This run uses the ASAP7 PDK with modified .lib files. The gates' delay, capacitance and power values were changed, so the results differ from those of the original ASAP7. The other PDK files (.lef, .gds, wire RC) are unchanged.

## config.mk

```make
export PLATFORM = asap7
export DESIGN_NAME = direct_cache_refill_flat
export DESIGN_NICKNAME = d
export VERILOG_FILES = /design/src/rtl/direct_cache_refill_if.sv /design/src/rtl/direct_cache_refill.sv /design/src/flat_wrapper.sv
export SDC_FILE = /design/constraint.sdc
export NUM_CORES = 1
export LEC_CHECK = 0
export ABC_AREA = 1
export BUFFER_PORTS_ARGS = -buffer_cell BUFx2_ASAP7_75t_R
export CELL_PAD_IN_SITES_DETAIL_PLACEMENT = 0
export CELL_PAD_IN_SITES_GLOBAL_PLACEMENT = 1
export CORE_MARGIN = 1.5
export CORE_UTILIZATION = 42
export CORNER = WC
export DETAILED_ROUTE_END_ITERATION = 8
export PLACE_DENSITY_LB_ADDON = 0.05
export SLEW_MARGIN = 20
export SYNTH_ARGS = -nofsm -noshare
export SYNTH_HDL_FRONTEND = slang
export SYNTH_SLANG_ARGS = --single-unit
export WC_NLDM_LIB_FILES = /design/modified/asap7sc7p5t_AO_RVT_SS_nldm_211120.lib /design/modified/asap7sc7p5t_INVBUF_RVT_SS_nldm_220122.lib /design/modified/asap7sc7p5t_OA_RVT_SS_nldm_211120.lib /design/modified/asap7sc7p5t_SIMPLE_RVT_SS_nldm_211120.lib /design/modified/asap7sc7p5t_SEQ_RVT_SS_nldm_220123.lib
```

## constraint.sdc

```tcl
# times in ps, capacitances in fF
create_clock -name clk -period 982 [get_ports clk]
set_clock_uncertainty 20 [all_clocks]
set_input_delay 49.1 -clock clk [delete_from_list [all_inputs] [get_ports clk]]
set_output_delay 49.1 -clock clk [all_outputs]
set_load 2 [all_outputs]
```

## src/rtl/direct_cache_refill_if.sv

```systemverilog
// Cache-refill bus: miss request from the cache, beat reads to backing memory,
// and the assembled line handed back to the cache.
interface direct_cache_refill_if #(
  parameter int ADDR_WIDTH = 16,
  parameter int BLOCK_SIZE = 16,
  parameter int MEM_WIDTH  = 32
);
  logic                    miss_valid;
  logic                    miss_ready;
  logic [ADDR_WIDTH-1:0]   miss_addr;
  logic                    mem_rd_req;
  logic [ADDR_WIDTH-1:0]   mem_rd_addr;
  logic                    mem_rd_ack;
  logic [MEM_WIDTH-1:0]    mem_rd_data;
  logic                    fill_valid;
  logic                    fill_ready;
  logic [ADDR_WIDTH-1:0]   fill_addr;
  logic [BLOCK_SIZE*8-1:0] fill_data;

  // Refill engine's view.
  modport master (
    input  miss_valid, miss_addr, mem_rd_ack, mem_rd_data, fill_ready,
    output miss_ready, mem_rd_req, mem_rd_addr, fill_valid, fill_addr, fill_data
  );

  // Cache / memory side's view.
  modport slave (
    output miss_valid, miss_addr, mem_rd_ack, mem_rd_data, fill_ready,
    input  miss_ready, mem_rd_req, mem_rd_addr, fill_valid, fill_addr, fill_data
  );
endinterface

```

## src/rtl/direct_cache_refill.sv

```systemverilog
// Direct-mapped cache line refill engine: fetches one line as BEATS memory
// reads, assembles it, and holds it until the cache takes it.
module direct_cache_refill #(
  parameter int ADDR_WIDTH = 16,
  parameter int BLOCK_SIZE = 16,
  parameter int MEM_WIDTH  = 32
) (
  input  logic                  clk,
  input  logic                  reset,
  direct_cache_refill_if.master bus,
  output logic [31:0]           refill_count
);
  localparam int BEATS  = BLOCK_SIZE * 8 / MEM_WIDTH;
  localparam int BEAT_W = (BEATS > 1) ? $clog2(BEATS) : 1;
  localparam logic [ADDR_WIDTH-1:0] LINE_MASK  = ~ADDR_WIDTH'(BLOCK_SIZE - 1);
  localparam logic [ADDR_WIDTH-1:0] BEAT_BYTES = ADDR_WIDTH'(MEM_WIDTH / 8);
  localparam logic [BEAT_W-1:0]     LAST_BEAT  = BEAT_W'(BEATS - 1);

  typedef enum logic [1:0] {IDLE, FETCH, DELIVER} state_t;

  state_t                  state, state_next;
  logic [BEAT_W-1:0]       beat;
  logic [ADDR_WIDTH-1:0]   line_addr;
  logic [BLOCK_SIZE*8-1:0] line_data;
  logic [31:0]             count_q;
  logic                    accept, beat_ack, fill_done;

  always_ff @(posedge clk or posedge reset) begin
    if (reset) state <= IDLE;
    else       state <= state_next;
  end

  always_comb begin
    state_next     = state;
    accept         = 1'b0;
    beat_ack       = 1'b0;
    fill_done      = 1'b0;
    bus.miss_ready = 1'b0;
    bus.mem_rd_req = 1'b0;
    bus.fill_valid = 1'b0;
    unique case (state)
      IDLE: begin
        bus.miss_ready = 1'b1;
        if (bus.miss_valid) begin
          accept     = 1'b1;
          state_next = FETCH;
        end
      end
      FETCH: begin
        bus.mem_rd_req = 1'b1;
        if (bus.mem_rd_ack) begin
          beat_ack = 1'b1;
          if (beat == LAST_BEAT) state_next = DELIVER;
        end
      end
      DELIVER: begin
        bus.fill_valid = 1'b1;
        if (bus.fill_ready) begin
          fill_done  = 1'b1;
          state_next = IDLE;
        end
      end
      default: state_next = IDLE;
    endcase
  end

  // Address is only driven while fetching so it reads 0 in reset/idle.
  assign bus.mem_rd_addr = (state == FETCH) ? line_addr + ADDR_WIDTH'(beat) * BEAT_BYTES : '0;
  assign bus.fill_addr   = line_addr;
  assign bus.fill_data   = line_data;
  assign refill_count    = count_q;

  always_ff @(posedge clk or posedge reset) begin
    if (reset) begin
      beat      <= '0;
      line_addr <= '0;
      line_data <= '0;
      count_q   <= '0;
    end else begin
      if (accept) begin
        line_addr <= bus.miss_addr & LINE_MASK;
        beat      <= '0;
      end
      if (beat_ack) begin
        for (int unsigned i = 0; i < BEATS; i++) begin
          if (beat == BEAT_W'(i)) line_data[i*MEM_WIDTH +: MEM_WIDTH] <= bus.mem_rd_data;
        end
        beat <= (beat == LAST_BEAT) ? '0 : beat + 1'b1;
      end
      if (fill_done) count_q <= count_q + 32'd1;
    end
  end
endmodule

```

## src/flat_wrapper.sv

```systemverilog
// flat-port wrapper written by rule: the top's interface ports become plain ports
module direct_cache_refill_flat 
#(
  parameter int ADDR_WIDTH = 16,
  parameter int BLOCK_SIZE = 16,
  parameter int MEM_WIDTH  = 32
)
  (clk, reset, refill_count, bus_miss_valid, bus_miss_addr, bus_mem_rd_ack, bus_mem_rd_data, bus_fill_ready, bus_miss_ready, bus_mem_rd_req, bus_mem_rd_addr, bus_fill_valid, bus_fill_addr, bus_fill_data);
  direct_cache_refill_if #(.ADDR_WIDTH(ADDR_WIDTH), .BLOCK_SIZE(BLOCK_SIZE), .MEM_WIDTH(MEM_WIDTH)) bus_i ();
  input  logic clk;
  input  logic reset;
  output logic [31:0] refill_count;
  input wire logic [$bits(bus_i.miss_valid)-1:0] bus_miss_valid;
  input wire logic [$bits(bus_i.miss_addr)-1:0] bus_miss_addr;
  input wire logic [$bits(bus_i.mem_rd_ack)-1:0] bus_mem_rd_ack;
  input wire logic [$bits(bus_i.mem_rd_data)-1:0] bus_mem_rd_data;
  input wire logic [$bits(bus_i.fill_ready)-1:0] bus_fill_ready;
  output wire logic [$bits(bus_i.miss_ready)-1:0] bus_miss_ready;
  output wire logic [$bits(bus_i.mem_rd_req)-1:0] bus_mem_rd_req;
  output wire logic [$bits(bus_i.mem_rd_addr)-1:0] bus_mem_rd_addr;
  output wire logic [$bits(bus_i.fill_valid)-1:0] bus_fill_valid;
  output wire logic [$bits(bus_i.fill_addr)-1:0] bus_fill_addr;
  output wire logic [$bits(bus_i.fill_data)-1:0] bus_fill_data;
  assign bus_i.miss_valid = bus_miss_valid;
  assign bus_i.miss_addr = bus_miss_addr;
  assign bus_i.mem_rd_ack = bus_mem_rd_ack;
  assign bus_i.mem_rd_data = bus_mem_rd_data;
  assign bus_i.fill_ready = bus_fill_ready;
  assign bus_miss_ready = bus_i.miss_ready;
  assign bus_mem_rd_req = bus_i.mem_rd_req;
  assign bus_mem_rd_addr = bus_i.mem_rd_addr;
  assign bus_fill_valid = bus_i.fill_valid;
  assign bus_fill_addr = bus_i.fill_addr;
  assign bus_fill_data = bus_i.fill_data;
  direct_cache_refill #(.ADDR_WIDTH(ADDR_WIDTH), .BLOCK_SIZE(BLOCK_SIZE), .MEM_WIDTH(MEM_WIDTH)) u_core (.clk(clk), .reset(reset), .bus(bus_i), .refill_count(refill_count));
endmodule
```

## asap7_excerpts/config.mk

```make
# Some lines of asap7/config.mk
# The design's config.mk overrides what is set with ?=.
export DONT_USE_CELLS          = *x1p*_ASAP7* *xp*_ASAP7*
export DONT_USE_CELLS          += SDF* ICG*
export MIN_ROUTING_LAYER       ?= M2
export MIN_CLK_ROUTING_LAYER   ?= M4
export MAX_ROUTING_LAYER       ?= M7
```

## asap7_excerpts/tech.lef

```lef
# Some lines of asap7/lef/asap7_tech_1x_201209.lef
LAYER M2
  TYPE ROUTING ;
  DIRECTION HORIZONTAL ;
  WIDTH 0.018 ;
  PITCH 0.045 0.036 ;
END M2
LAYER M3
  TYPE ROUTING ;
  DIRECTION VERTICAL ;
  PITCH 0.036 ;
  WIDTH 0.018 ;
END M3
LAYER M4
  TYPE ROUTING ;
  DIRECTION HORIZONTAL ;
  PITCH 0.048 ;
  WIDTH 0.024 ;
END M4
LAYER M5
  TYPE ROUTING ;
  DIRECTION VERTICAL ;
  PITCH 0.048 ;
  WIDTH 0.024 ;
END M5
LAYER M6
  TYPE ROUTING ;
  DIRECTION HORIZONTAL ;
  PITCH 0.064 ;
  WIDTH 0.032 ;
END M6
LAYER M7
  TYPE ROUTING ;
  DIRECTION VERTICAL ;
  PITCH 0.064 ;
  WIDTH 0.032 ;
  TYPE ROUTING ;
  DIRECTION VERTICAL ;
END M7
# Some lines of asap7/lef/asap7sc7p5t_28_R_1x_220121a.lef
SITE asap7sc7p5t
  CLASS CORE ;
  SIZE 0.054 BY 0.270 ;
END asap7sc7p5t
```

## asap7_excerpts/setRC.tcl

```tcl
# Some lines of asap7/setRC.tcl
# Resistance in kohm and capacitance in fF, per um of wire. Final timing uses extracted values instead.
set_layer_rc -layer M2 -resistance 4.62311E-02 -capacitance 1.84542E-01
set_layer_rc -layer M3 -resistance 3.63251E-02 -capacitance 1.53955E-01
set_layer_rc -layer M4 -resistance 2.03083E-02 -capacitance 1.89434E-01
set_layer_rc -layer M5 -resistance 1.93005E-02 -capacitance 1.71593E-01
set_layer_rc -layer M6 -resistance 1.18619E-02 -capacitance 1.76146E-01
set_layer_rc -layer M7 -resistance 1.25311E-02 -capacitance 1.47030E-01
set_wire_rc -signal -resistance 3.23151E-02 -capacitance 1.73323E-01
set_wire_rc -clock -resistance 5.13971E-02 -capacitance 1.44549E-01
```

## asap7_excerpts/modified/cells.lib

```liberty
/* modified .lib: these are not the original PDK's values */
/* An excerpt, not the whole library; the values are the modified ones that the flow read. It holds,
   for a selection of cell families, the type with the most total area after synthesis of the first
   run. Some cells of the worst setup path after layout of the first run are included. Delay tables
   are given for some arcs of that path, cut to the rows and columns near its slews and loads.
   Further tables are examples, with their first few index points only. Units and nominal
   conditions, the same in each file, are given once. Everything else is left out. */
/* /design/modified/asap7sc7p5t_AO_RVT_SS_nldm_211120.lib (modified) */
library (asap7sc7p5t_AO_RVT_SS_nldm_211120) {
  delay_model : table_lookup;
  capacitive_load_unit (1,ff);
  leakage_power_unit : "1pW";
  time_unit : "1ps";
  voltage_unit : "1V";
  input_threshold_pct_fall : 50;
  input_threshold_pct_rise : 50;
  nom_voltage : 0.63;
  output_threshold_pct_fall : 50;
  output_threshold_pct_rise : 50;
  slew_lower_threshold_pct_fall : 10;
  slew_lower_threshold_pct_rise : 10;
  slew_upper_threshold_pct_fall : 90;
  slew_upper_threshold_pct_rise : 90;
  lu_table_template (delay_template_7x7_x1) {
    variable_1 : input_net_transition;
    variable_2 : total_output_net_capacitance;
  }
  power_lut_template (power_template_7x7_x1) {
    variable_1 : input_transition_time;
    variable_2 : total_output_net_capacitance;
  }
  cell (AO21x1_ASAP7_75t_R) {
    area : 0.08748;
    leakage_power () {
      value : 1483.88;
    }
    pin (Y) {
      direction : output;
      function : "(A1 * A2) + (B)";
      timing () {
        related_pin : "A2";
        timing_sense : positive_unate;
        timing_type : combinational;
        cell_fall (delay_template_7x7_x1) {
          index_1 ("20, 40");
          index_2 ("0.72, 1.44, 2.88");
          values ( \
            "19.9479, 22.7385, 27.5612", \
            "23.4558, 26.2096, 31.0448" \
          );
        }
      }
      internal_power () {
        related_pin : "B";
        when : "(!A1 * !A2)";
        rise_power (power_template_7x7_x1) {
          index_1 ("5, 10, 20");
          index_2 ("0.72, 1.44");
          values ( \
            "0.134585, 0.139", \
            "0.130686, 0.135272", \
            "0.123519, 0.127576" \
          );
        }
      }
    }
    pin (A1) {
      direction : input;
      capacitance : 0.421895;
    }
    pin (A2) {
      direction : input;
      capacitance : 0.433167;
    }
    pin (B) {
      direction : input;
      capacitance : 0.433896;
    }
  }
}
/* /design/modified/asap7sc7p5t_INVBUF_RVT_SS_nldm_220122.lib (modified) */
library (asap7sc7p5t_INVBUF_RVT_SS_nldm_211120) {
  lu_table_template (delay_template_7x7_x1) {
    variable_1 : input_net_transition;
    variable_2 : total_output_net_capacitance;
  }
  cell (BUFx2_ASAP7_75t_R) {
    area : 0.0729;
    pin (Y) {
      direction : output;
      function : "A";
      timing () {
        related_pin : "A";
        timing_sense : positive_unate;
        timing_type : combinational;
        cell_rise (delay_template_7x7_x1) {
          index_1 ("40, 80, 160");
          index_2 ("11.52, 23.04");
          values ( \
            "66.7666, 101.926", \
            "76.8352, 111.88", \
            "90.6651, 125.702" \
          );
        }
      }
    }
    pin (A) {
      direction : input;
      capacitance : 0.501435;
    }
  }
  cell (BUFx3_ASAP7_75t_R) {
    area : 0.08748;
    leakage_power () {
      value : 3168.31;
    }
    pin (Y) {
      direction : output;
      function : "A";
    }
    pin (A) {
      direction : input;
      capacitance : 0.58183;
    }
  }
  cell (INVx1_ASAP7_75t_R) {
    area : 0.04374;
    leakage_power () {
      value : 1039.52;
    }
    pin (Y) {
      direction : output;
      function : "!A";
    }
    pin (A) {
      direction : input;
      capacitance : 0.613492;
    }
  }
  cell (INVx2_ASAP7_75t_R) {
    area : 0.05832;
    pin (Y) {
      direction : output;
      function : "!A";
      timing () {
        related_pin : "A";
        timing_sense : negative_unate;
        timing_type : combinational;
        cell_rise (delay_template_7x7_x1) {
          index_1 ("40, 80, 160");
          index_2 ("5.76, 11.52");
          values ( \
            "27.8467, 41.9662", \
            "37.8095, 53.8508", \
            "50.785, 73.3869" \
          );
        }
      }
    }
    pin (A) {
      direction : input;
      capacitance : 1.17592;
    }
  }
}
/* /design/modified/asap7sc7p5t_OA_RVT_SS_nldm_211120.lib (modified) */
library (asap7sc7p5t_OA_RVT_SS_nldm_211120) {
  lu_table_template (delay_template_7x7_x1) {
    variable_1 : input_net_transition;
    variable_2 : total_output_net_capacitance;
  }
  cell (OA21x2_ASAP7_75t_R) {
    area : 0.10206;
    leakage_power () {
      value : 2770.2;
    }
    pin (Y) {
      direction : output;
      function : "(A1 * B) + (A2 * B)";
      timing () {
        related_pin : "A1";
        timing_sense : positive_unate;
        timing_type : combinational;
        cell_rise (delay_template_7x7_x1) {
          index_1 ("5, 10, 20");
          index_2 ("1.44, 2.88, 5.76");
          values ( \
            "20.2322, 24.1197, 30.9048", \
            "21.258, 25.1509, 31.9382", \
            "23.5711, 27.4453, 34.2379" \
          );
        }
      }
    }
    pin (A1) {
      direction : input;
      capacitance : 0.625866;
    }
    pin (A2) {
      direction : input;
      capacitance : 0.662367;
    }
    pin (B) {
      direction : input;
      capacitance : 0.648562;
    }
  }
}
/* /design/modified/asap7sc7p5t_SIMPLE_RVT_SS_nldm_211120.lib (modified) */
library (asap7sc7p5t_SIMPLE_RVT_SS_nldm_211120) {
  lu_table_template (delay_template_7x7_x1) {
    variable_1 : input_net_transition;
    variable_2 : total_output_net_capacitance;
  }
  power_lut_template (power_template_7x7_x1) {
    variable_1 : input_transition_time;
    variable_2 : total_output_net_capacitance;
  }
  cell (AND3x1_ASAP7_75t_R) {
    area : 0.08748;
    leakage_power () {
      value : 1296.71;
    }
    pin (Y) {
      direction : output;
      function : "(A * B * C)";
      internal_power () {
        related_pin : "C";
        rise_power (power_template_7x7_x1) {
          index_1 ("5, 10");
          index_2 ("0.72, 1.44");
          values ( \
            "0.141349, 0.146602", \
            "0.137976, 0.143112" \
          );
        }
      }
    }
    pin (A) {
      direction : input;
      capacitance : 0.548668;
    }
    pin (B) {
      direction : input;
      capacitance : 0.511133;
    }
    pin (C) {
      direction : input;
      capacitance : 0.510343;
    }
  }
  cell (AND3x2_ASAP7_75t_R) {
    area : 0.10206;
    pin (Y) {
      direction : output;
      function : "(A * B * C)";
      timing () {
        related_pin : "A";
        timing_sense : positive_unate;
        timing_type : combinational;
        cell_rise (delay_template_7x7_x1) {
          index_1 ("40, 80, 160");
          index_2 ("23.04, 46.08");
          values ( \
            "67.1965, 107.171", \
            "73.2191, 113.196", \
            "82.1761, 122.192" \
          );
        }
      }
    }
    pin (A) {
      direction : input;
      capacitance : 0.548068;
    }
    pin (B) {
      direction : input;
      capacitance : 0.509482;
    }
    pin (C) {
      direction : input;
      capacitance : 0.542222;
    }
  }
  cell (NAND2x1_ASAP7_75t_R) {
    area : 0.08748;
    leakage_power () {
      value : 1152.49;
    }
    pin (Y) {
      direction : output;
      function : "(!A) + (!B)";
      timing () {
        related_pin : "B";
        timing_sense : negative_unate;
        timing_type : combinational;
        cell_fall (delay_template_7x7_x1) {
          index_1 ("160, 320");
          index_2 ("2.88, 5.76, 11.52, 23.04");
          values ( \
            "35.0422, 49.922, 71.8588, 105.454", \
            "45.3811, 65.9254, 95.6162, 140.944" \
          );
        }
      }
    }
    pin (A) {
      direction : input;
      capacitance : 1.03589;
    }
    pin (B) {
      direction : input;
      capacitance : 1.03538;
    }
  }
  cell (NOR2x1_ASAP7_75t_R) {
    area : 0.08748;
    leakage_power () {
      value : 2015.27;
    }
    pin (Y) {
      direction : output;
      function : "(!A * !B)";
      timing () {
        related_pin : "A";
        timing_sense : negative_unate;
        timing_type : combinational;
        cell_rise (delay_template_7x7_x1) {
          index_1 ("5, 10, 20");
          index_2 ("0.72, 1.44");
          values ( \
            "12.4108, 16.5494", \
            "13.8634, 18.0326", \
            "16.378, 20.5784" \
          );
        }
      }
    }
    pin (A) {
      direction : input;
      capacitance : 0.893195;
    }
    pin (B) {
      direction : input;
      capacitance : 0.907871;
    }
  }
  cell (TIEHIx1_ASAP7_75t_R) {
    area : 0.04374;
    leakage_power () {
      value : 1.30908;
    }
    pin (H) {
      direction : output;
      function : "1";
    }
  }
  cell (XOR2x2_ASAP7_75t_R) {
    area : 0.16038;
    leakage_power () {
      value : 5003.13;
    }
    pin (Y) {
      direction : output;
      function : "(A * !B) + (!A * B)";
      timing () {
        related_pin : "A";
        timing_sense : positive_unate;
        timing_type : combinational;
        when : "!B";
        cell_rise (delay_template_7x7_x1) {
          index_1 ("5, 10, 20");
          index_2 ("1.44, 2.88, 5.76");
          values ( \
            "25.9173, 30.7077, 38.9615", \
            "27.0601, 31.8402, 40.0882", \
            "29.0287, 33.8087, 42.0434" \
          );
        }
      }
    }
    pin (A) {
      direction : input;
      capacitance : 1.06754;
    }
    pin (B) {
      direction : input;
      capacitance : 1.13546;
    }
  }
}
/* /design/modified/asap7sc7p5t_SEQ_RVT_SS_nldm_220123.lib (modified) */
library (asap7sc7p5t_SEQ_RVT_SS_nldm_220123) {
  lu_table_template (delay_template_7x7) {
    variable_1 : input_net_transition;
    variable_2 : total_output_net_capacitance;
  }
  power_lut_template (passive_power_template_7x1) {
    variable_1 : input_transition_time;
  }
  cell (DFFASRHQNx1_ASAP7_75t_R) {
    area : 0.37908;
    leakage_power () {
      value : 4845.31;
    }
    pin (QN) {
      direction : output;
      function : "IQN";
      timing () {
        related_pin : "CLK";
        timing_sense : non_unate;
        timing_type : rising_edge;
        cell_fall (delay_template_7x7) {
          index_1 ("20, 40");
          index_2 ("2.88, 5.76, 11.52");
          values ( \
            "63.4711, 75.3872, 94.3428", \
            "67.4813, 79.3892, 98.3651" \
          );
        }
      }
    }
    pin (CLK) {
      direction : input;
      capacitance : 0.529458;
      internal_power () {
        when : "(!D * !RESETN * !SETN * !QN)";
        rise_power (passive_power_template_7x1) {
          index_1 ("5, 10");
          values ( \
            "0.305666, 0.303402" \
          );
        }
      }
    }
    pin (D) {
      direction : input;
      capacitance : 0.643929;
    }
    pin (RESETN) {
      direction : input;
      capacitance : 0.858911;
    }
    pin (SETN) {
      direction : input;
      capacitance : 1.25222;
    }
    ff (IQN,IQNN) {
      clear : "!SETN";
      clocked_on : "CLK";
      next_state : "!D";
      preset : "!RESETN";
    }
  }
}
```

# results with the modified .lib
Yosys cells after proc, flatten, opt, wreduce, memory -nomap -nowiden
Cells that the tools add are included.
{"block": "word_totals", "elab_cells": 46, "regBits": 176, "input_bits": 53}
{"block": "classes", "reduce_logical": 8, "eq_ne": 9, "n_mux": 18, "add_sub_neg": 3}
{"operator": "$add 32x1->32 const B", "n": 1}
{"operator": "$add 16x4->16", "n": 1}
{"operator": "$mux 16", "n": 1}
{"operator": "$mux 2", "n": 7}
{"operator": "$mux 1", "n": 9}
{"operator": "$ne 2x2->1 const B", "n": 4}
{"operator": "$reduce_and 2->1", "n": 4}
{"operator": "$eq 2x2->1 const B", "n": 3}
{"operator": "$pmux 2 s3", "n": 1}
{"operator": "$eq 2x1->1 const B", "n": 2}
{"operator": "$logic_not 2->1", "n": 2}
{"operator": "$reduce_and 4->1", "n": 1}
{"operator": "$add 2x1->2 const B", "n": 1}
{"operator": "$reduce_bool 2->1", "n": 1}

Depth between registers and ports, before layout
Gate-level depths: netlist of the first run.
{"block": "depth", "word_depth": 4, "depth_mapped": 9, "depth_no_buf": 7}

Worst setup path before layout of the first run
No wires, ideal clock.
{"block": "synth_path", "kind": "register -> register", "start": "reg u_core.state[0]", "end": "reg u_core.line_data[18], in the netlist u_core.bus.fill_data[18]", "setup_time_ps": 19.1, "stages_incl_launch_ff": 9, "period_less_slack_ps": 273.6, "slack_ps": 708.4, "t_required_ps": 942.9, "arrival_ps": 234.4, "cell_sequence": "DFFASRHQNx1 INVx2 AND3x2 BUFx12f AND2x4 BUFx4f AND3x1 AO21x1 BUFx3"}
{"block": "synth_between", "elab_chain_len": 3}
{"item": "from (decl)", "line_no": "direct_cache_refill.sv:21", "text": "state_t state, state_next;"}
{"item": "from (signal assigned)", "line_no": "direct_cache_refill.sv:30", "text": "else state <= state_next;"}
{"item": "$eq 2x1->1", "line_no": "direct_cache_refill.sv:41", "text": "unique case (state)"}
{"item": "$mux 1", "line_no": "direct_cache_refill.sv:41"}
{"item": "$reduce_and 2->1 (no line)"}
{"item": "to (signal, indexed assignment)", "line_no": "direct_cache_refill.sv:86", "text": "if (beat == BEAT_W'(i)) line_data[i*MEM_WIDTH +: MEM_WIDTH] <= bus.mem_rd_data;"}
{"item": "to (decl)", "line_no": "direct_cache_refill.sv:24", "text": "logic [BLOCK_SIZE*8-1:0] line_data;"}
Every way passes these cells.
A chain may end at the register's enable or synchronous reset.

Worst setup path in the final report of the first run
{"block": "layout_path", "start": "reg u_core.state[0]", "end": "reg u_core.line_data[56], in the netlist u_core.bus.fill_data[56]"}
The elaborated chain is that of the path after synthesis.

The excerpt's cells in the synthesized netlist of the first run
{"lib_cell": "DFFASRHQNx1", "n": 176, "total_area_um2": 66.718}
{"lib_cell": "AND3x1", "n": 154, "total_area_um2": 13.472}
{"lib_cell": "AO21x1", "n": 144, "total_area_um2": 12.597}
{"lib_cell": "BUFx3", "n": 102, "total_area_um2": 8.923}
{"lib_cell": "INVx1", "n": 182, "total_area_um2": 7.961}
{"lib_cell": "BUFx2", "n": 71, "total_area_um2": 5.176}
{"lib_cell": "NOR2x1", "n": 32, "total_area_um2": 2.799}
{"lib_cell": "XOR2x2", "n": 16, "total_area_um2": 2.566}
{"lib_cell": "NAND2x1", "n": 13, "total_area_um2": 1.137}
{"lib_cell": "OA21x2", "n": 3, "total_area_um2": 0.306}
{"lib_cell": "INVx2", "n": 2, "total_area_um2": 0.117}
{"lib_cell": "AND3x2", "n": 1, "total_area_um2": 0.102}
{"lib_cell": "TIEHIx1", "n": 1, "total_area_um2": 0.044}
{"lib_cell": "types not in the excerpt (17)", "n": 128, "total_area_um2": 14.230}
{"lib_cell": "total", "n": 1025, "total_area_um2": 136.148}

Cell delays on the worst setup path of the routed design of the first run
Extracted parasitics: loads include the wires, and delays are computed at the effective capacitance, not at the whole load.
{"block": "layout_launch", "kind": "register -> register", "launch_clock_arrival_ps": 118.8}
{"lib_cell": "DFFASRHQNx1", "pins": "CLK to QN", "edges": "rise to fall", "wire_delay_in_ps": 0.0, "input_transition_ps": 25.8, "fanout": 5, "load_cap_fF": 4.38, "arc_delay_ps": 70.3, "t_out_ps": 189.1}
{"lib_cell": "INVx2", "pins": "A to Y", "edges": "fall to rise", "wire_delay_in_ps": 1.0, "input_transition_ps": 45.7, "fanout": 16, "load_cap_fF": 10.99, "arc_delay_ps": 40.9, "t_out_ps": 231.0}
{"lib_cell": "AND3x2", "pins": "A to Y", "edges": "rise to rise", "wire_delay_in_ps": 0.5, "input_transition_ps": 69.0, "fanout": 44, "load_cap_fF": 34.03, "arc_delay_ps": 85.6, "t_out_ps": 317.1}
{"lib_cell": "BUFx2", "pins": "A to Y", "edges": "rise to rise", "wire_delay_in_ps": 12.0, "input_transition_ps": 150.5, "fanout": 27, "load_cap_fF": 21.86, "arc_delay_ps": 116.5, "t_out_ps": 445.5}
{"lib_cell": "NAND2x1", "pins": "B to Y", "edges": "rise to fall", "wire_delay_in_ps": 8.9, "input_transition_ps": 166.0, "fanout": 12, "load_cap_fF": 10.19, "arc_delay_ps": 66.6, "t_out_ps": 521.1}
{"lib_cell": "BUFx6f", "pins": "A to Y", "edges": "fall to fall", "wire_delay_in_ps": 0.8, "input_transition_ps": 91.1, "fanout": 9, "load_cap_fF": 6.95, "arc_delay_ps": 49.2, "t_out_ps": 571.1}
{"lib_cell": "BUFx6f", "pins": "A to Y", "edges": "fall to fall", "wire_delay_in_ps": 0.9, "input_transition_ps": 22.6, "fanout": 13, "load_cap_fF": 8.95, "arc_delay_ps": 32.8, "t_out_ps": 604.7}
{"lib_cell": "AO21x1", "pins": "A2 to Y", "edges": "fall to fall", "wire_delay_in_ps": 4.1, "input_transition_ps": 26.6, "fanout": 1, "load_cap_fF": 0.69, "arc_delay_ps": 21.0, "t_out_ps": 629.8}
{"block": "layout_capture", "arrival_ps": 629.9, "t_required_ps": 1072.8, "slack_ps": 443.0}

# results with the modified .lib
==> results of run 1 <==
## kinds of logic (layout without fill, tap and decap cells)
kind of cell	Yosys count	after routing	synth area share, %
buffers and inverters	378	648	19.0
and+or+nand+nor	293	293	19.3
DFF	176	176	49.0
AOI/OAI and AO/OA	159	159	10.6
xor gates and xnor gates	17	17	2.01
other	2	182	0.0643
## critical path, cell delays in order, from the launching register on
cell         delay [ps]
DFFASRHQNx1          70
INVx2                41
AND3x2               86
BUFx2               117
NAND2x1              67
BUFx6f               49
BUFx6f               33
AO21x1               21
## worst max path at each step
stage                                          end       startpoint
after floorplan                     u_core.beat[0]            reset
after global placement    u_core.bus.fill_data[56]  u_core.state[0]
after detailed placement  u_core.bus.fill_data[48]  u_core.state[0]
after CTS                 u_core.bus.fill_data[48]  u_core.state[0]
after global routing      u_core.bus.fill_data[59]  u_core.state[0]
final                     u_core.bus.fill_data[56]  u_core.state[0]
## timing repair
action                                  4_1_cts  5_1_grt
endpoints found under the setup margin        0        0
hold buffers                                186        0
endpoints found under the hold margin       193        0
## cell usage in the layout (no fill, tap or decap), types with 2 or more instances in the layout
cell / instances
AND2x2: 80
AND3x1: 154
AND4x1: 5
AO21x1: 144
AOI21x1: 9
BUFx10: 16
BUFx12f: 5
BUFx2: 425
BUFx4: 4
BUFx6f: 9
CKINVDCx5p33: 2
DFFASRHQNx1: 176
INVx1: 181
INVx2: 2
INVx3: 2
NAND2x1: 13
NAND3x1: 4
NOR2x1: 32
OA21x2: 3
TIEHIx1: 176
TIELOx1: 6
XOR2x2: 16
## final cells by class
cell class / instances / area [um2] / area share (%)
sequential: 176 / 66.7 / 39.6
multi-input combinational: 469 / 43.5 / 25.8
timing repair buffer: 431 / 31.8 / 18.9
inverter: 185 / 8.19 / 4.87
tie: 182 / 7.96 / 4.73
clock buffer: 29 / 5.57 / 3.31
tap: 132 / 3.85 / 2.29
clock inverter: 3 / 0.714 / 0.424
## through the flow
| step | total power (uW) | utilization, % |
|---|---|---|
| 6_report | 1080 | 52.5 |
| 5_1_grt | 1110 | 52.5 |
| 3_5_place_dp | 815 | 46.2 |
| 4_1_cts | 1090 | 52.3 |
| 3_3_place_gp | 814 | 46.2 |
| 2_1_floorplan | 849 | - |
## synth_stat cells, drive strengths merged
cell,instances,area [um2]
XOR2,17,2.74
AND3,156,13.8
TIEHI,1,0.0437
AND4,5,0.510
INV,185,8.16
DFFASRHQN,176,66.7
OA21,3,0.306
AND2,81,7.14
NAND3,4,0.642
AO21,144,12.6
NAND2,14,1.28
BUF,193,17.7
AO32,1,0.117
NOR2,33,2.95
AO221,1,0.146
AO31,1,0.233
TIELO,1,0.0437
AOI21,9,1.05
## power groups by stage
| stage | Sequential, uW | Clock, uW | Combinational (uW) |
|---|---|---|---|
| after floorplan | 380 | 0 | 470 |
| after global placement | 383 | 0 | 431 |
| after detailed placement | 384 | 0 | 432 |
| after CTS | 378 | 243 | 465 |
| after global routing | 381 | 248 | 485 |
| final | 378 | 241 | 463 |
## flip-flops by register name, indices dropped and copies added (netlist names)
name                  count
u_core.bus.fill_addr     12
u_core.refill_count      32
u_core.beat               2
u_core.state              2
u_core.bus.fill_data    128
## routing by layer
metal	routed length (um)	up-vias	GRT usage, %
M7	0	-	0
M6	0	0	0
M5	109	0	2.28
M4	356	142	3.52
M3	1580	663	18.2
M2	1360	5548	21.9
M1	-	3731	-
==> impl_metrics.env, run 1 <==
export IMPL_p_leak_uw=2.01
export IMPL_vias=10100
export IMPL_grt_use_total_pct=9.34
export IMPL_areaGrowthSynthToFinish_pct=23.6
export IMPL_dp_cells=1385
export IMPL_path_max_fanout=44
export IMPL_rr_worst_depth=7
export IMPL_holdCritPathClass="in2async"
export IMPL_first_pass_iters=4
export IMPL_wire_per_inst_um=2.12
export IMPL_fp_row_count=66
export IMPL_ys_seq_elements=176
export IMPL_ios=248
export IMPL_cellPowerDensity_nw_per_um2=6430
export IMPL_crit_required_ps=1073
export IMPL_crit_arrival_ps=630
export IMPL_worstSetupPathType="reg2reg"
export IMPL_postCtsSetupRepairBufs=0
export IMPL_worst_slew_pin_slew_ps=226
export IMPL_ir_drop_mv=2.06
export IMPL_seqPwrFrac_pct=35.0
export IMPL_reg2reg_to="u_core.bus.fill_data[56]"
export IMPL_worst_setup_path_end_kind="flip-flop"
export IMPL_yosysSeqAreaShare_pct=49.0
export IMPL_synth_warning_count=1
export IMPL_timing_hold_ws_ps=6.44
export IMPL_synth_area_um2=136
export IMPL_drt_total_wl_um=3410
export IMPL_drc=0
export IMPL_drv_slew=0
export IMPL_vias_per_cell=6.28
export IMPL_timing_hold_violations_final=0
export IMPL_core_area_um2=320
export IMPL_netSwitchingFraction_pct=26.2
export IMPL_combPwrFrac_pct=42.8
export IMPL_overflow=0
export IMPL_r2r_slack_ps=443
export IMPL_io_buffer_count=237
export IMPL_nNetsFinal=1515
export IMPL_dpl_cell_area_um2=148
export IMPL_fin_crit_sh_pct=54.9
export IMPL_avgSynthCellArea_um2=0.133
export IMPL_final_area_um2=168
export IMPL_start_kind="flip-flop"
export IMPL_finalSetupViolations=0
export IMPL_cts_resized=0
export IMPL_tns_ps=0
export IMPL_slew_headroom_pct=29.3
export IMPL_grt_pass1_vias=9249
export IMPL_syn_inst=1025
export IMPL_fmax_ghz=1.86
export IMPL_worstReg2RegStart="u_core.state[0]"
export IMPL_clock_latency_ps=120
export IMPL_gp_congestion=0.571
export IMPL_die_area_um2=441
export IMPL_period_needed_ps=539
export IMPL_cts_htree_levels=4
export IMPL_drive_gt1_share_pct=38.8
export IMPL_floorplan_initialDensity_pct=42.5
export IMPL_p_int_uw=797
export IMPL_outcome="completed"
export IMPL_cts_tree="built"
export IMPL_clkSlewWorstSetupHoldPaths_ps=26
export IMPL_cts_buffer_depth=2
export IMPL_antenna_cells=0
export IMPL_fin_ws_ps=443
export IMPL_cts_inserted_buffers=17
export IMPL_grt_pass1_wl_um=5130
export IMPL_finalNonFillerCells=1607
export IMPL_clock_sinks=176
export IMPL_drt_first_iter_violations=287
export IMPL_fill_cells=1925
export IMPL_grt_max_degree=70
export IMPL_die_y_um=21.0
export IMPL_detail_route_antenna_nets=0
export IMPL_pwr_share_clk_pct=22.2
export IMPL_post_dp_hpwl_um=2320
export IMPL_cts_root_buf="BUFx4"
export IMPL_ys_types=30
export IMPL_drv_cap=0
export IMPL_switchingPower_uw=283
export IMPL_rsz0062_at_grt="false"
export IMPL_pre_cts_ws_ps=481
export IMPL_die_x_um=21.0
No activity file was read; power rests on OpenSTA's default activity.
==> inputs of run 2 (changes only) <==
--- a/config.mk
+++ b/config.mk
@@ -5,12 +5,12 @@
 export SDC_FILE = /design/constraint.sdc
 export NUM_CORES = 1
 export LEC_CHECK = 0
-export ABC_AREA = 1
+export ABC_AREA = 0
 export BUFFER_PORTS_ARGS = -buffer_cell BUFx2_ASAP7_75t_R
 export CELL_PAD_IN_SITES_DETAIL_PLACEMENT = 0
 export CELL_PAD_IN_SITES_GLOBAL_PLACEMENT = 1
 export CORE_MARGIN = 1.5
-export CORE_UTILIZATION = 42
+export CORE_UTILIZATION = 39
 export CORNER = WC
 export DETAILED_ROUTE_END_ITERATION = 8
 export PLACE_DENSITY_LB_ADDON = 0.05
==> constraint.sdc (replaced) <==
# times in ps, capacitances in fF
create_clock -name clk -period 470 [get_ports clk]
set_clock_uncertainty 20 [all_clocks]
set_input_delay 23.5 -clock clk [delete_from_list [all_inputs] [get_ports clk]]
set_output_delay 23.5 -clock clk [all_outputs]
set_load 2 [all_outputs]
# results with the modified .lib
==> run 2 against run 1 <==
Critical path depth shrank 1. Core utilization grew 3.1 points. Non-clock buffer count grew 45. Worst setup slack lost 390 ps. Synthesized cell count shrank 21%. Critical endpoint is now u_core.bus.fill_data[103]. Largest power group unchanged.
==> impl_metrics.env, run 2 <==
export IMPL_synth_area_um2=120
export IMPL_cellPowerDensity_nw_per_um2=14800
export IMPL_cts_tree="built"
export IMPL_first_pass_iters=4
export IMPL_tns_ps=0
export IMPL_cts_inserted_buffers=17
export IMPL_nNetsFinal=1494
export IMPL_mostFrequentLayoutCells="467 x BUFx2, 177 x INVx1, 176 x DFFASRHQNx1, 176 x TIEHIx1, 142 x OA21x2"
export IMPL_synth_compound_area_share_pct=12.5
export IMPL_dp_cells=1322
export IMPL_yosysTopAreaCell="DFFASRHQNx1"
export IMPL_fin_crit_sh_pct=89.1
export IMPL_period_needed_ps=419
export IMPL_cts_htree_levels=4
export IMPL_clock_sinks=176
export IMPL_drv_cap=0
export IMPL_p_leak_uw=1.80
export IMPL_ir_drop_mv=3.54
export IMPL_worst_slew_pin_slew_ps=246
export IMPL_antenna_cells=0
export IMPL_layout_commonest_cell="BUFx2"
export IMPL_largest_register_ffs=128
export IMPL_areaGrowthSynthToFinish_pct=40.3
export IMPL_core_area_um2=302
export IMPL_ios=248
export IMPL_die_x_um=20.5
export IMPL_synth_comb_area_leader="simple AND/OR/NAND/NOR gates"
export IMPL_yosysSeqAreaShare_pct=55.7
export IMPL_fmax_ghz=2.39
export IMPL_clkSlewWorstSetupHoldPaths_ps=27
export IMPL_seqCellArea_um2=66.7
export IMPL_ys_types=26
export IMPL_synth_simple_area_share_pct=17.8
export IMPL_switchingPower_uw=657
export IMPL_synthArstFlopShare_pct=100
export IMPL_finalNonFillerCells=1581
export IMPL_p_int_uw=1820
export IMPL_ys_seq_elements=176
export IMPL_timing_hold_violations_final=0
export IMPL_crit_required_ps=545
export IMPL_avgSynthCellArea_um2=0.148
export IMPL_worst_setup_path_end_kind="flip-flop"
export IMPL_grt_pass1_vias=8703
export IMPL_detail_route_antenna_nets=0
export IMPL_path_max_fanout=64
export IMPL_io_buffer_count=237
export IMPL_overflow=0
export IMPL_finalSetupViolations=0
export IMPL_seqPwrFrac_pct=36.7
export IMPL_crit_chain="INVx1 > OR5x1 > BUFx5 > NAND2x1 > OA21x2 > BUFx2"
export IMPL_die_area_um2=421
export IMPL_floorplan_initialDensity_pct=39.6
export IMPL_drive_gt1_share_pct=47.4
export IMPL_grt_max_degree=65
export IMPL_drt_total_wl_um=2960
export IMPL_crit_arrival_ps=494
export IMPL_synth_top_area_share_pct=55.7
export IMPL_cpMaxStageDelayCell="DFFASRHQNx1"
export IMPL_pwr_share_clk_pct=18.1
export IMPL_fill_cells=1768
export IMPL_holdCritPathClass="in2reg"
export IMPL_rsz0062_at_grt="false"
export IMPL_fp_row_count=64
export IMPL_synth_xor_xnor_area_share_pct=4.17
export IMPL_gp_congestion=0.533
export IMPL_vias_per_cell=5.91
export IMPL_dominantRegCellSynth="DFFASRHQNx1"
export IMPL_vias=9339
export IMPL_drv_slew=0
export IMPL_synth_warning_count=1
export IMPL_netlist_top_cells_area="DFFASRHQNx1 56%, OA21x2 12%, NAND2x1 9.5%"
export IMPL_synth_common_cells="178 x INVx1, 176 x DFFASRHQNx1, 142 x OA21x2"
export IMPL_combPwrFrac_pct=45.1
export IMPL_outcome="completed"
export IMPL_grt_use_total_pct=8.48
export IMPL_syn_inst=812
export IMPL_cpPeakStageDelay_ps=87
export IMPL_cts_buffer_depth=2
export IMPL_post_dp_hpwl_um=2030
export IMPL_cts_root_buf="BUFx4"
export IMPL_drc=0
export IMPL_grt_pass1_wl_um=4650
export IMPL_netSwitchingFraction_pct=26.5
export IMPL_worstSetupPathType="reg2reg"
export IMPL_postCtsSetupRepairBufs=0
export IMPL_start_kind="flip-flop"
export IMPL_clock_latency_ps=121
export IMPL_path_buf_inv=3
export IMPL_drt_first_iter_violations=175
export IMPL_wire_per_inst_um=1.87
export IMPL_yosysMostFrequentCell="INVx1"
export IMPL_critPathTopFamily="buffers and inverters"
export IMPL_die_y_um=20.5
export IMPL_synthAdderAreaFrac_pct=0
export IMPL_multiInputGateArea_um2=41.2
export IMPL_slew_headroom_pct=23.1
## run 2: changes by cell type in the layout (fill, tap and decap cells not counted), moves of 32 or more
cell / change
AND3x1: -138
AO21x1: -143
OA21x2: +139
BUFx2: +42
NAND2x1: +117
AND2x2: -76
OR4x1: +32
## run 2: kinds of logic (layout without fill, tap and decap cells)
group                  count (synthesis)  in the layout
AND/OR/NAND/NOR                      233            233
buffers and inverters                225            686
flip-flops                           176            176
AO/OA/AOI/OAI                        146            146
XOR/XNOR                              30             30
other                                  2            182
## run 2: what timing repair did
action	in CTS	in global routing
hold buffers	227	1
hold endpoints to repair	225	3
setup endpoints to repair	0	0
## run 2: per-layer routing
layer | vias up | GRT usage, % | wire, um
M6 | 0 | 0 | 0
M5 | 0 | 2.67 | 134
M2 | 5109 | 18.6 | 1140
M7 | - | 0 | 0
M4 | 154 | 3.09 | 257
M1 | 3563 | - | -
M3 | 513 | 17.1 | 1430
## run 2: path summary, 6_finish.rpt
path                                  startpoint                        end  slack [ps]  cells past startpoint
worst max-delay path             u_core.state[1]  u_core.bus.fill_data[103]          51                      6
worst max register to register   u_core.state[1]  u_core.bus.fill_data[103]          51                      6
worst min register to register    u_core.beat[1]             u_core.beat[1]          38                      1
worst min-delay path            bus_miss_addr[6]    u_core.bus.fill_addr[6]           9                      6
min in group asynchronous                  reset   u_core.bus.fill_data[63]          15                      6
max in group asynchronous                  reset   u_core.bus.fill_data[14]         285                      7
## run 2: stage by stage
| step | power, uW | hold slack (ps) | instance area (um2) | worst slack (ps) | util [%] |
|---|---|---|---|---|---|
| global route | 2560 | 3.60 | 168 | 40.7 | 55.6 |
| detailed placement | 1930 | 37.6 | 146 | 109 | 48.3 |
| floorplan | 1600 | 14.8 | 128 | 47.7 | - |
| finish | 2480 | 8.92 | 168 | 51.4 | 55.6 |
| CTS | 2500 | 0.0187 | 168 | 78.0 | 55.6 |
| global placement | 1920 | 37.6 | 146 | 110 | 48.3 |
## run 2: power by group through the flow
stage	Sequential (uW)	Combinational (uW)	Clock, uW
floorplan	910	688	0
CTS	913	1130	456
finish	912	1120	450
global placement	924	1000	0
detailed placement	923	1000	0
global route	922	1170	466
## run 2: area by class of cell
type / count / share of cell area [%]
clock inverter: 6 / 0.373
clock buffer: 25 / 2.76
timing repair buffer: 476 / 21.0
tap: 128 / 2.22
multi-input combinational: 409 / 24.5
inverter: 179 / 4.71
sequential: 176 / 39.7
tie: 182 / 4.74
## run 2: worst reg2reg max path, stage delays in order (launching register included)
cell	delay [ps]
DFFASRHQNx1	87
INVx1	40
OR5x1	45
BUFx5	78
NAND2x1	76
OA21x2	25
BUFx2	25
==> inputs of run 3 (changes only) <==
--- a/config.mk
+++ b/config.mk
@@ -13,7 +13,7 @@
 export CORE_UTILIZATION = 39
 export CORNER = WC
 export DETAILED_ROUTE_END_ITERATION = 8
-export PLACE_DENSITY_LB_ADDON = 0.05
+export PLACE_DENSITY_LB_ADDON = 0.1
 export SLEW_MARGIN = 20
 export SYNTH_ARGS = -nofsm -noshare
 export SYNTH_HDL_FRONTEND = slang
# results with the modified .lib
==> run 3 against run 2 <==
Routed wire length increased by 0.30%. Maximum frequency increased by 13%. Power about the same. First-iteration DRC count decreased by 13%. Sequential power about the same. Critical path type unchanged. Largest power group unchanged. Highest routed layer unchanged.
==> impl_metrics.env, run 3 (same netlist as run 2, synthesis figures left out) <==
export IMPL_drt_total_wl_um=2970
export IMPL_cts_root_buf="BUFx4"
export IMPL_ios=248
export IMPL_rr_worst_depth=6
export IMPL_antenna_cells=0
export IMPL_drv_cap=0
export IMPL_drv_slew=0
export IMPL_die_area_um2=421
export IMPL_cts_tree="built"
export IMPL_clock_sinks=176
export IMPL_rsz0062_at_grt="false"
export IMPL_cts_htree_levels=4
export IMPL_clock_latency_ps=121
export IMPL_fp_row_count=64
export IMPL_worstReg2RegStart="u_core.beat[0]"
export IMPL_timing_hold_ws_ps=8.14
export IMPL_post_dp_hpwl_um=2050
export IMPL_outcome="completed"
export IMPL_cellPowerDensity_nw_per_um2=14800
export IMPL_finalSetupViolations=0
export IMPL_p_total_uw=2480
export IMPL_dp_cells=1324
export IMPL_postCtsSetupRepairBufs=0
export IMPL_crit_arrival_ps=446
export IMPL_worst_slew_pin_slew_ps=238
export IMPL_start_kind="flip-flop"
export IMPL_largest_register_ffs=128
export IMPL_worst_setup_path_end_kind="flip-flop"
export IMPL_fmax_ghz=2.71
export IMPL_endpoint="u_core.bus.fill_data[11]"
export IMPL_cts_inserted_buffers=17
export IMPL_finalNonFillerCells=1584
export IMPL_fin_crit_sh_pct=78.5
export IMPL_worstSetupStartpoint="u_core.beat[0]"
export IMPL_drt_first_iter_violations=153
export IMPL_wl_m3_um=1460
export IMPL_areaGrowthSynthToFinish_pct=40.5
export IMPL_wire_per_inst_um=1.87
export IMPL_crit_required_ps=547
export IMPL_worstSetupPathType="reg2reg"
export IMPL_core_area_um2=302
export IMPL_grt_pass1_vias=8664
export IMPL_die_x_um=20.5
export IMPL_floorplan_initialDensity_pct=39.6
export IMPL_tns_ps=0
export IMPL_layout_commonest_cell="BUFx2"
export IMPL_highest_layer="M5"
export IMPL_drive_gt1_share_pct=47.5
export IMPL_drc=0
export IMPL_m4WireLength_um=259
export IMPL_slew_headroom_pct=25.7
export IMPL_clkSlewWorstSetupHoldPaths_ps=27
export IMPL_cts_buffer_depth=2
export IMPL_vias=9307
export IMPL_timing_hold_violations_final=0
export IMPL_io_buffer_count=237
export IMPL_grt_max_degree=66
export IMPL_reg2reg_to="u_core.bus.fill_data[11]"
export IMPL_p_leak_uw=1.80
export IMPL_fill_cells=1738
export IMPL_mostFrequentLayoutCells="467 x BUFx2, 177 x INVx1, 176 x DFFASRHQNx1, 176 x TIEHIx1, 142 x OA21x2"
export IMPL_detail_route_antenna_nets=0
export IMPL_gp_congestion=0.544
export IMPL_r2r_slack_ps=101
export IMPL_path_max_fanout=44
export IMPL_ir_drop_mv=3.89
export IMPL_nNetsFinal=1496
export IMPL_overflow=0
export IMPL_die_y_um=20.5
export IMPL_vias_per_cell=5.88
export IMPL_grt_use_total_pct=8.51
export IMPL_period_needed_ps=369
export IMPL_grt_pass1_wl_um=4670
export IMPL_first_pass_iters=4
export IMPL_holdCritPathClass="in2reg"
export IMPL_wl_m2_um=1120
## run 3: changes by cell type in the layout (fill, tap and decap cells not counted)
cell / previous run / this run
BUFx8: 1 / 0
CKINVDCx5p33: 0 / 1
BUFx5: 3 / 2
BUFx3: 1 / 5
BUFx6f: 7 / 9
BUFx12f: 2 / 1
INVx5: 2 / 3
INVx6: 4 / 2
## run 3: area by class of cell
class | instances | area [um2] | area share (%)
Timing Repair Buffer | 478 | 35.3 | 21.0
Multi-Input combinational cell | 409 | 41.2 | 24.5
Tie cell | 182 | 7.96 | 4.73
Clock buffer | 26 | 4.67 | 2.77
Tap cell | 128 | 3.73 | 2.22
Clock inverter | 6 | 0.816 | 0.485
Sequential cell | 176 | 66.7 | 39.6
Inverter | 179 | 7.92 | 4.70
## run 3: per-stage QoR
stage / cell area, um2 / setup WS [ps] / util (%)
detailed placement: 146 / 137 / 48.3
global route: 168 / 88.0 / 55.7
floorplan: 128 / 47.7 / -
finish: 168 / 101 / 55.7
global placement: 146 / 140 / 48.3
CTS: 168 / 108 / 55.7
## run 3: report_power, final
part	switching [uW]	total, uW	internal, uW
clock	146	451	305
sequential	108	912	803
combinational	405	1120	716
total	659	2480	1820
## run 3: layer usage
| layer | vias to the layer above | global-route usage, % |
|---|---|---|
| M7 | - | 0 |
| M6 | 0 | 0 |
| M5 | 0 | 2.59 |
| M4 | 148 | 2.80 |
| M3 | 533 | 17.4 |
| M2 | 5057 | 18.8 |
| M1 | 3569 | - |
## run 3: worst min-delay path by stage
stage | to | from | depth (start not counted) | slack (ps)
floorplan | u_core.bus.fill_addr[10] | bus_miss_addr[10] | 1 | 15
global placement | u_core.beat[1] | u_core.beat[1] | 1 | 38
detailed placement | u_core.beat[1] | u_core.beat[1] | 1 | 38
CTS | u_core.bus.fill_data[30] | bus_mem_rd_data[30] | 5 | 0.009
global route | u_core.bus.fill_addr[15] | bus_miss_addr[15] | 6 | 2
finish | u_core.bus.fill_addr[7] | bus_miss_addr[7] | 6 | 8
## run 3: repair_timing
action,in CTS,in global routing
endpoints found under the setup margin,0,0
hold endpoints to repair,228,3
hold buffers,227,1
## run 3: critical path, cell delays in order, from the launching register on
cell	delay (ps)
DFFASRHQNx1	62
INVx1	24
OR5x1	55
BUFx3	88
NAND2x1	28
OA21x2	23
BUFx2	24
